$ cat src/rtl/wb_router_18.sv
// Seven-way in-order router: a DEPTH-entry FIFO of {dest, data} feeds a shared
// output bus with a one-hot valid per destination; illegal destinations are dropped and flagged.
module wb_router_18 #(
   parameter int WIDTH = 18,
   parameter int DEPTH = 2
) (
   input  logic                     clk,
   input  logic                     rst_n,
   input  logic                     in_valid,
   output logic                     in_ready,
   input  logic [WIDTH-1:0]         in_data,
   input  logic [2:0]               in_dest,
   output logic [6:0]               out_valid,
   input  logic [6:0]               out_ready,
   output logic [WIDTH-1:0]         out_data,
   output logic                     err_dest,
   input  logic                     err_clr,
   output logic [$clog2(DEPTH):0]   count
);

   localparam int AW = $clog2(DEPTH);
   localparam int CW = AW + 1;

   logic [WIDTH-1:0] data_mem_q [DEPTH];
   logic [2:0]       dest_mem_q [DEPTH];
   logic [AW-1:0]    wr_ptr_q, wr_ptr_d;
   logic [AW-1:0]    rd_ptr_q, rd_ptr_d;
   logic [CW-1:0]    count_q, count_d;
   logic             err_q, err_d;

   logic             accept_s, push_s, drop_s, pop_s, nonempty_s;
   logic [2:0]       head_dest_s;
   logic [7:0]       ready_ext_s;

   // Handshake decode; pointers wrap naturally because DEPTH is a power of two.
   always_comb begin
      nonempty_s  = (count_q != {CW{1'b0}});
      head_dest_s = dest_mem_q[rd_ptr_q];
      ready_ext_s = {1'b0, out_ready};
      in_ready    = (count_q < CW'(DEPTH));
      accept_s    = in_valid & in_ready;
      push_s      = accept_s & (in_dest != 3'd7);
      drop_s      = accept_s & (in_dest == 3'd7);
      pop_s       = nonempty_s & ready_ext_s[head_dest_s];

      wr_ptr_d = push_s ? (wr_ptr_q + AW'(1)) : wr_ptr_q;
      rd_ptr_d = pop_s  ? (rd_ptr_q + AW'(1)) : rd_ptr_q;

      case ({push_s, pop_s})
         2'b10:   count_d = count_q + CW'(1);
         2'b01:   count_d = count_q - CW'(1);
         default: count_d = count_q;
      endcase

      // A new illegal word outranks a clear in the same cycle.
      if (drop_s) begin
         err_d = 1'b1;
      end else if (err_clr) begin
         err_d = 1'b0;
      end else begin
         err_d = err_q;
      end
   end

   // Outputs derive only from state, so nothing passes combinationally from in_* to out_*.
   always_comb begin
      if (nonempty_s) begin
         out_valid = 7'd1 << head_dest_s;
         out_data  = data_mem_q[rd_ptr_q];
      end else begin
         out_valid = 7'd0;
         out_data  = {WIDTH{1'b0}};
      end
      count    = count_q;
      err_dest = err_q;
   end

   // Control state with asynchronous reset.
   always_ff @(posedge clk or negedge rst_n) begin
      if (!rst_n) begin
         wr_ptr_q <= {AW{1'b0}};
         rd_ptr_q <= {AW{1'b0}};
         count_q  <= {CW{1'b0}};
         err_q    <= 1'b0;
      end else begin
         wr_ptr_q <= wr_ptr_d;
         rd_ptr_q <= rd_ptr_d;
         count_q  <= count_d;
         err_q    <= err_d;
      end
   end

   // Payload storage is left unreset; out_data is masked while empty.
   always_ff @(posedge clk) begin
      if (push_s) begin
         data_mem_q[wr_ptr_q] <= in_data;
         dest_mem_q[wr_ptr_q] <= in_dest;
      end
   end

endmodule

$ cat config.mk
export PLATFORM = ihp-sg13g2
export DESIGN_NAME = wb_router_18
export DESIGN_NICKNAME = d
export VERILOG_FILES = /design/src/rtl/wb_router_18.sv
export SDC_FILE = /design/constraint.sdc
export NUM_CORES = 1
export LEC_CHECK = 0
export ABC_AREA = 1
export BUFFER_PORTS_ARGS = -buffer_cell sg13g2_buf_2
export CORE_MARGIN = 20
export CORE_UTILIZATION = 54
export DETAILED_ROUTE_END_ITERATION = 6
export GPL_ROUTABILITY_DRIVEN = 0
export PLACE_DENSITY_LB_ADDON = 0.25
export SETUP_SLACK_MARGIN = 0.1
export SYNTH_ARGS = -nofsm -noshare
export SYNTH_HDL_FRONTEND = slang
export SYNTH_SLANG_ARGS = --single-unit
$ cat constraint.sdc
create_clock -name clk -period 1.5 [get_ports clk]
set_input_delay 0.075 -clock clk [delete_from_list [all_inputs] [get_ports clk]]
set_output_delay 0.075 -clock clk [all_outputs]
set_load 0.02 [all_outputs]
==> out/metrics.csv, run 1 <==
metric,value,unit
placed_cells,411,
cts.path.max_buffers,2,
synth_area,4390,um^2
core.rowCount,23,
clockPowerShare,9.3,%
drv_fanout,0,
crit_required,1.42,ns
drc,0,
critical_path_arrival,1.20,ns
overflow,0,
swShare,33.1,%
yosys.area.top_type,dfrbpq_1,
max_freq,783,MHz
design.core.area,7800,um^2
drt.antenna.violating_nets,0,
antenna_found_initial,0,
crit_path_end_kind,output port,
dr.pass1.iters,4,
diodes,0,
peakVddDrop,0.00832,V
cp_slowest_stage_delay,0.25,ns
vias_per_cell,5.07,
netSwitchingPower,1700,uW
critPathKind,flop to output port,
multi_input_area,1730,um^2
vias,2141,
setup_tns,0,ns
syn_inst,303,
seqPwrFrac,52.8,%
numCtsBuffers,9,
avgSynthCellArea,14.5,um^2
combPwrFrac,37.9,%
tightest_slew,0.313,ns
synth.distinct_cells,22,
drv_slew,0,
ys_ff_latch,47,
track_usage,6.83,%
cts.sinks,47,
yosysMostFrequentCell,nand2_1,
grt_pass1_wl,13200,um
syn_to_final_growth,23.1,%
skew,0.00338,ns
rsz0062_at_grt,no,
drive_gt1_share,22.3,%
totalWireLength,8180,um
synth_warnings,1,
synthTopCellsByCount,"nand2_1, dfrbpq_1, o21ai_1",
p_total,5150,uW
die_h,130,um
cp-start-kind,flop,
grt_max_degree,9,
post-route-period-util,85.1,%
synth_area_leaders,"dfrbpq_1, nand2_1, o21ai_1, inv_1, a21oi_1",
clk_pin_slew,0.04,ns
p_leak,0.174,uW
cts_tree,built,
portBuffers,60,
clock_latency,0.23,ns
period_needed,1.28,ns
relSlewSlack,87.5,%
power_density,952,nW/um^2
cp_max_fo,8,
layoutNonFillerInstCount,422,
outcome,finished clean,
hold_viol_final,0,
yosysSeqAreaShare,52.4,%
hpwlAfterDp,6650,um
crit_path_cell_trace,inv_4 > buf_1 > buf_2 > nand2_1 > a21oi_1 > buf_2,
fin_nets,455,
drt_iter0_markers,93,
setup_viol,0,
cts-root-buf,buf_4,
whs,0.0398,ns
p_int,3450,uW
max_cap_viol_count,0,
start_util,56.3,%
h-tree-depth,3,
crit_path_top_delay_cell,dfrbpq_1,
grt_pass1_vias,2299,
nFillCells,407,
seq_area,2300,um^2
path_common_cell,buf_2,
hold_class,primary input to flop,
synthFlopType,dfrbpq_1,
synth_top_area_share,52.4,%
dieArea,17000,um^2
postCtsSetupBuffers,0,
ioPinCount,61,
taps,0,
wl_per_cell,19.4,um
die_w,130,um
-- layout by cell type (no fill, tap or decap) --
master          n
nor2_1         12
xnor2_1         2
inv_1          33
nor2_2          2
nand2b_1        2
a21oi_2         1
buf_2          63
xor2_1          1
o21ai_1        43
buf_4          12
nand3_1        10
buf_1          16
nor2b_1         5
nand2_1        95
nand2_2        13
inv_4           1
nor2b_2         1
tiehi          42
dlygate4sd3_1   1
a21oi_1        19
inv_2           1
dfrbpq_1       47
-- kinds of logic after synthesis --
family | count (synthesis) | share of synthesized area (%)
and+or+nand+nor | 140 | 25.2
AOI/OAI and AO/OA | 63 | 13.1
buffers and inverters | 49 | 8.13
DFF | 47 | 52.4
xor gates and xnor gates | 3 | 0.991
other | 1 | 0.165
-- layer usage --
layer	global-route usage [%]	vias up	routed length, um
Metal1	-	1182	-
Metal2	17.1	925	4400
Metal3	10.9	34	3610
Metal4	0.110	0	175
Metal5	0	-	0
-- power groups by stage --
stage,logic (uW),clock network (uW),registers (uW)
finish,1950,481,2720
global route,2180,551,2760
detailed placement,1960,0,2740
global placement,1920,0,2720
CTS,1970,501,2720
floorplan,1360,0,2690
-- sequential cells by signal (all words and copies together), names as in the netlist --
signal	cells
data_mem_q	36
err_dest	1
rd_ptr_q	1
wr_ptr_q	1
dest_mem_q	6
count	2
-- worst max-delay path: cells and delay by family (launching register included) --
family,cells,cell delay [ns]
buffers and inverters,4,0.57
AND/OR/NAND/NOR,1,0.07
flip-flops,1,0.25
AO/OA/AOI/OAI,1,0.08
-- path summary, 6_finish.rpt --
kind,start,end,slack (ns),cells past startpoint
worst max-delay path,rd_ptr_q,out_data[13],0.22,6
worst min-delay path,in_data[9],data_mem_q[1][9],0.04,3
worst max register to register,count[1],count[0],0.25,9
worst min register to register,data_mem_q[0][15],data_mem_q[0][15],0.29,2
max in group asynchronous,rst_n,count[0],1.41,1
min in group asynchronous,rst_n,count[1],0.07,1
-- metrics by stage --
stage               setup WS, ns  instance area, um^2  utilization, %
global placement           0.339                 5260            67.4
floorplan                  0.476                 4690               -
detailed placement         0.270                 5260            67.4
global route               0.114                 5410            69.3
CTS                        0.149                 5410            69.3
finish                     0.223                 5410            69.3
-- area by class of cell --
class,count,area share [%]
Clock inverter,1,0.101
Inverter,34,3.55
Multi-Input combinational cell,206,31.9
Tie cell,42,5.63
Sequential cell,47,42.6
Timing Repair Buffer,83,13.8
Clock buffer,9,2.41
-- timing repair --
item | 4_1_cts | 5_1_grt
hold buffers | 1 | 0
hold endpoints to repair | 1 | 0
endpoints found under the setup margin | 0 | 8
resized for setup | 0 | 1
No activity file was read; power rests on OpenSTA's default activity.
==> inputs of run 2 (changes only) <==
--- a/config.mk
+++ b/config.mk
@@ -8,7 +8,7 @@
 export ABC_AREA = 1
 export BUFFER_PORTS_ARGS = -buffer_cell sg13g2_buf_2
 export CORE_MARGIN = 20
-export CORE_UTILIZATION = 54
+export CORE_UTILIZATION = 55
 export DETAILED_ROUTE_END_ITERATION = 6
 export GPL_ROUTABILITY_DRIVEN = 0
 export PLACE_DENSITY_LB_ADDON = 0.25
==> constraint.sdc (replaced) <==
create_clock -name clk -period 1.7 [get_ports clk]
set_input_delay 0.085 -clock clk [delete_from_list [all_inputs] [get_ports clk]]
set_output_delay 0.085 -clock clk [all_outputs]
set_load 0.02 [all_outputs]
==> run 2 against run 1 <==
Against the previous run:
- die area is 1.3% lower
- clock-buffer cell count stayed put
- utilization is 3.5 points higher
- clock skew is 0.0014 ns higher
- sequential power is 12% lower
- critical path depth is 1 higher
- combinational power is 12% lower
- global-route usage is 0.27 points higher
- flip-flop and latch count stayed put
- critical path type unchanged
==> out/metrics.csv, run 2 (synthesis results as in run 1) <==
metric,value,unit
outcome,finished clean,
grt_max_degree,9,
crit_required,1.62,ns
largest_register,data_mem_q,
diodes,0,
dieArea,16700,um^2
cp_top_family,buffers and inverters,
rsz0062_at_grt,no,
rr_startpoint,count[1],
hold_class,primary input to flop,
die_h,129,um
die_w,129,um
cp_max_fo,8,
cts.path.max_buffers,2,
hold_buffers,1,
grt_pass1_vias,2154,
clock_latency,0.23,ns
drt.antenna.violating_nets,0,
final_cell_mix,"nand2_1, buf_2, dfrbpq_1",
hold-path-endpoint,data_mem_q[1][4],
worstHoldPathCells,3,
path_common_cell,buf_1,
track_usage,7.11,%
relSlewSlack,88.8,%
syn_to_final_growth,22.3,%
post-route-period-util,85.3,%
drv_slew,0,
cp_slowest_stage_delay,0.23,ns
peakVddDrop,0.00824,V
overflow,0,
reg2reg_depth,7,
setup_viol,0,
crit_path_top_delay_cell,dfrbpq_1,
ioPinCount,61,
critical_path_arrival,1.36,ns
cts_tree,built,
skew,0.00474,ns
max_cap_viol_count,0,
path_buf_inv,5,
portBuffers,60,
critPathKind,flop to output port,
drc,0,
numCtsBuffers,9,
totalWireLength,8430,um
cts_resized,0,
fin_nets,454,
power_density,844,nW/um^2
clk_pin_slew,0.04,ns
cp-start-kind,flop,
crit_path_cell_trace,buf_1 > inv_4 > buf_1 > buf_1 > nand2_1 > a21oi_1 > buf_2,
placed_cells,410,
core.rowCount,22,
h-tree-depth,3,
worstReg2RegEnd,data_mem_q[0][13],
start_util,59.5,%
largest_reg_flops,36,
period_needed,1.45,ns
dr.pass1.iters,4,
hpwlAfterDp,6810,um
taps,0,
crit_path_end_kind,output port,
reg2reg_slack,0.38,ns
cts.sinks,47,
worstHoldStart,in_data[4],
hold_viol_final,0,
postCtsSetupBuffers,0,
nFillCells,388,
final_common_cell,nand2_1,
layoutNonFillerInstCount,421,
grt_pass1_wl,13100,um
tightest_slew,0.281,ns
drive_gt1_share,20.9,%
cts-root-buf,buf_4,
drt_iter0_markers,77,
antenna_found_initial,0,
vias,2117,
design.core.area,7380,um^2
max_freq,690,MHz
wl_per_cell,20.0,um
p_leak,0.149,uW
setup_tns,0,ns
vias_per_cell,5.03,
drv_fanout,0,
[run 2: tightest hold or removal path, stage by stage]
cell and delay, ns:
buf_2 0.06, inv_1 0.04, o21ai_1 0.06
[run 2: report_power, final]
group / internal, uW / total (uW) / switching (uW)
clock network: 196 / 427 / 231
registers: 2200 / 2400 / 198
logic: 629 / 1720 / 1090
total: 3020 / 4540 / 1510
[run 2: through the flow]
step                      total power (uW)  cell area (um^2)  hold slack (ns)  worst slack (ns)  utilization, %
after CTS                             4570              5380           0.0389             0.236            72.8
after global placement                4060              5220            0.228             0.446            70.7
final                                 4540              5380           0.0482             0.251            72.8
after global routing                  4830              5380           0.0321             0.110            72.8
after detailed placement              4130              5220            0.232             0.396            70.7
after floorplan                       3570              4690            0.166             0.676               -
[run 2: worst max-delay path by stage]
stage	depth (start not counted)	to	slack, ns	startpoint
final	7	out_data[10]	0.25	rd_ptr_q
after global routing	7	out_data[0]	0.11	rd_ptr_q
after CTS	7	out_data[10]	0.24	rd_ptr_q
after detailed placement	7	data_mem_q[0][13]	0.40	count[1]
after global placement	13	count[0]	0.45	rd_ptr_q
after floorplan	10	count[0]	0.68	rd_ptr_q
[run 2: cell type report]
cell class,count,area (um^2),share of cell area [%]
Clock buffer,9,131,2.43
Clock inverter,1,5.44,0.101
Inverter,34,192,3.58
Multi-Input combinational cell,206,1730,32.1
Sequential cell,47,2300,42.8
Tie cell,42,305,5.67
Timing Repair Buffer,82,713,13.3
[run 2: routing by layer]
| metal | wire length, um | track usage (%) | up-vias | share of wire, % |
|---|---|---|---|---|
| Metal3 | 3430 | 10.5 | 38 | 41 |
| Metal2 | 4810 | 18.9 | 898 | 57 |
| Metal1 | - | - | 1181 | - |
| Metal4 | 186 | 0 | 0 | 2.2 |
| Metal5 | 0 | 0 | - | 0 |
==> inputs of run 3 (changes only) <==
--- a/config.mk
+++ b/config.mk
@@ -11,7 +11,7 @@
 export CORE_UTILIZATION = 55
 export DETAILED_ROUTE_END_ITERATION = 6
 export GPL_ROUTABILITY_DRIVEN = 0
-export PLACE_DENSITY_LB_ADDON = 0.25
+export PLACE_DENSITY = 0.82
 export SETUP_SLACK_MARGIN = 0.1
 export SYNTH_ARGS = -nofsm -noshare
 export SYNTH_HDL_FRONTEND = slang
==> run 3 against run 2 <==
Against the previous run:
- sequential power about the same
- routed wire length decreased by 4.2%
- utilization is essentially flat
- via count shrank 1.5%
- clock power is 3% lower
- first-iteration DRC count is 40% higher
- cell area is essentially flat
- die area unchanged
- combinational power about the same
- worst setup slack improved by 0.14 ns
==> out/metrics.csv, run 3 (synthesis results as in run 1) <==
metric,value,unit
outcome,finished clean,
totalWireLength,8080,um
seq_area,2300,um^2
drv_slew,0,
cts_tree,built,
dr.pass1.iters,4,
drc,0,
syn_to_final_growth,22.3,%
rsz0062_at_grt,no,
peakVddDrop,0.0143,V
critPathKind,flop to flop,
antenna_found_initial,0,
numCtsBuffers,9,
wl_per_cell,19.2,um
drt.antenna.violating_nets,0,
core.rowCount,22,
die_w,129,um
final_common_cell,nand2_1,
cts_resized,0,
cts.path.max_buffers,2,
cp_top_family,simple AND/OR/NAND/NOR gates,
crit_path_top_delay_cell,dfrbpq_1,
grt_pass1_vias,2178,
drive_gt1_share,21.4,%
cp_max_fo,8,
path_buf_inv,3,
clock_latency,0.23,ns
dp_slack,0.403,ns
max_freq,763,MHz
crit_required,1.80,ns
crit_path_end_kind,flop,
nFillCells,391,
cts.sinks,47,
h-tree-depth,3,
hold_viol_final,0,
design.core.area,7380,um^2
taps,0,
vias_per_cell,4.96,
clk_pin_slew,0.04,ns
grt_max_degree,9,
fin_nets,453,
period_needed,1.31,ns
largest_reg_flops,36,
path_common_cell,buf_1,
dpl_cell_area,5220,um^2
setup_viol,0,
p_leak,0.149,uW
overflow,0,
setup_tns,0,ns
skew,0.00384,ns
die_h,129,um
hold_class,primary input to flop,
diodes,0,
final_cell_mix,"nand2_1, buf_2, dfrbpq_1",
tightest_slew,0.353,ns
cts-root-buf,buf_4,
largest_register,data_mem_q,
start_util,59.5,%
cp-start-kind,flop,
final_area,5370,um^2
portBuffers,60,
multi_input_area,1730,um^2
critical_path_arrival,1.41,ns
cp_slowest_stage_delay,0.23,ns
grt_pass1_wl,12900,um
max_cap_viol_count,0,
drv_fanout,0,
crit_path_cell_trace,nor2b_1 > nand2_1 > inv_2 > nand2b_1 > buf_1 > buf_1 > o21ai_1,
drt_iter0_markers,108,
vias,2085,
dieArea,16700,um^2
fin_ws,0.389,ns
hpwlAfterDp,6570,um
whs,0.0457,ns
track_usage,7.03,%
relSlewSlack,85.9,%
ioPinCount,61,
power_density,840,nW/um^2
post-route-period-util,77.1,%
fin_util,72.8,%
-- run 3: cell types whose count changed in the layout (fill, tap and decap cells not counted), sizes merged --
cell and change:
buf -1
-- run 3: routing by layer --
metal   share of wire [%]  wire (um)  vias up  track usage (%)
Metal5                  0          0        -                0
Metal1                  -          -     1177                -
Metal4                2.5        202        0                0
Metal2                 51       4160      879             17.2
Metal3                 46       3720       29             11.5
-- run 3: where the power goes --
part | total (uW) | switching [uW] | internal (uW)
combinational | 1700 | 1070 | 631
clock | 416 | 220 | 196
sequential | 2400 | 199 | 2200
-- run 3: path summary, 6_finish.rpt --
check / end / start / slack [ns] / depth (start not counted)
max in group asynchronous: wr_ptr_q / rst_n / 1.60 / 1
min in group asynchronous: count[0] / rst_n / 0.08 / 1
hold / removal: data_mem_q[0][1] / in_data[1] / 0.05 / 3
setup reg to reg: data_mem_q[0][4] / count[1] / 0.39 / 7
hold reg to reg: data_mem_q[0][12] / data_mem_q[0][12] / 0.29 / 2
setup / recovery: data_mem_q[0][4] / count[1] / 0.39 / 7
-- run 3: repair_timing --
| item | 4_1_cts | 5_1_grt |
|---|---|---|
| setup buffers | 0 | 0 |
| hold endpoints to repair | 1 | 0 |
| hold buffers | 1 | 0 |
-- run 3: final cells by class --
class                           count  area share (%)
Clock inverter                      1           0.101
Clock buffer                        9            2.43
Inverter                           34            3.58
Sequential cell                    47            42.9
Tie cell                           42            5.67
Timing Repair Buffer               81            13.2
Multi-Input combinational cell    206            32.2
-- run 3: worst min-delay path, cell delays in order --
cell and delay (ns):
buf_2 0.06, inv_1 0.04, o21ai_1 0.06
-- run 3: metrics by stage --
step                      instances  total power [uW]
final                           420              4510
after global routing            420              4830
after CTS                       420              4550
after detailed placement        409              4130
after global placement          409              4070
after floorplan                 344              3570
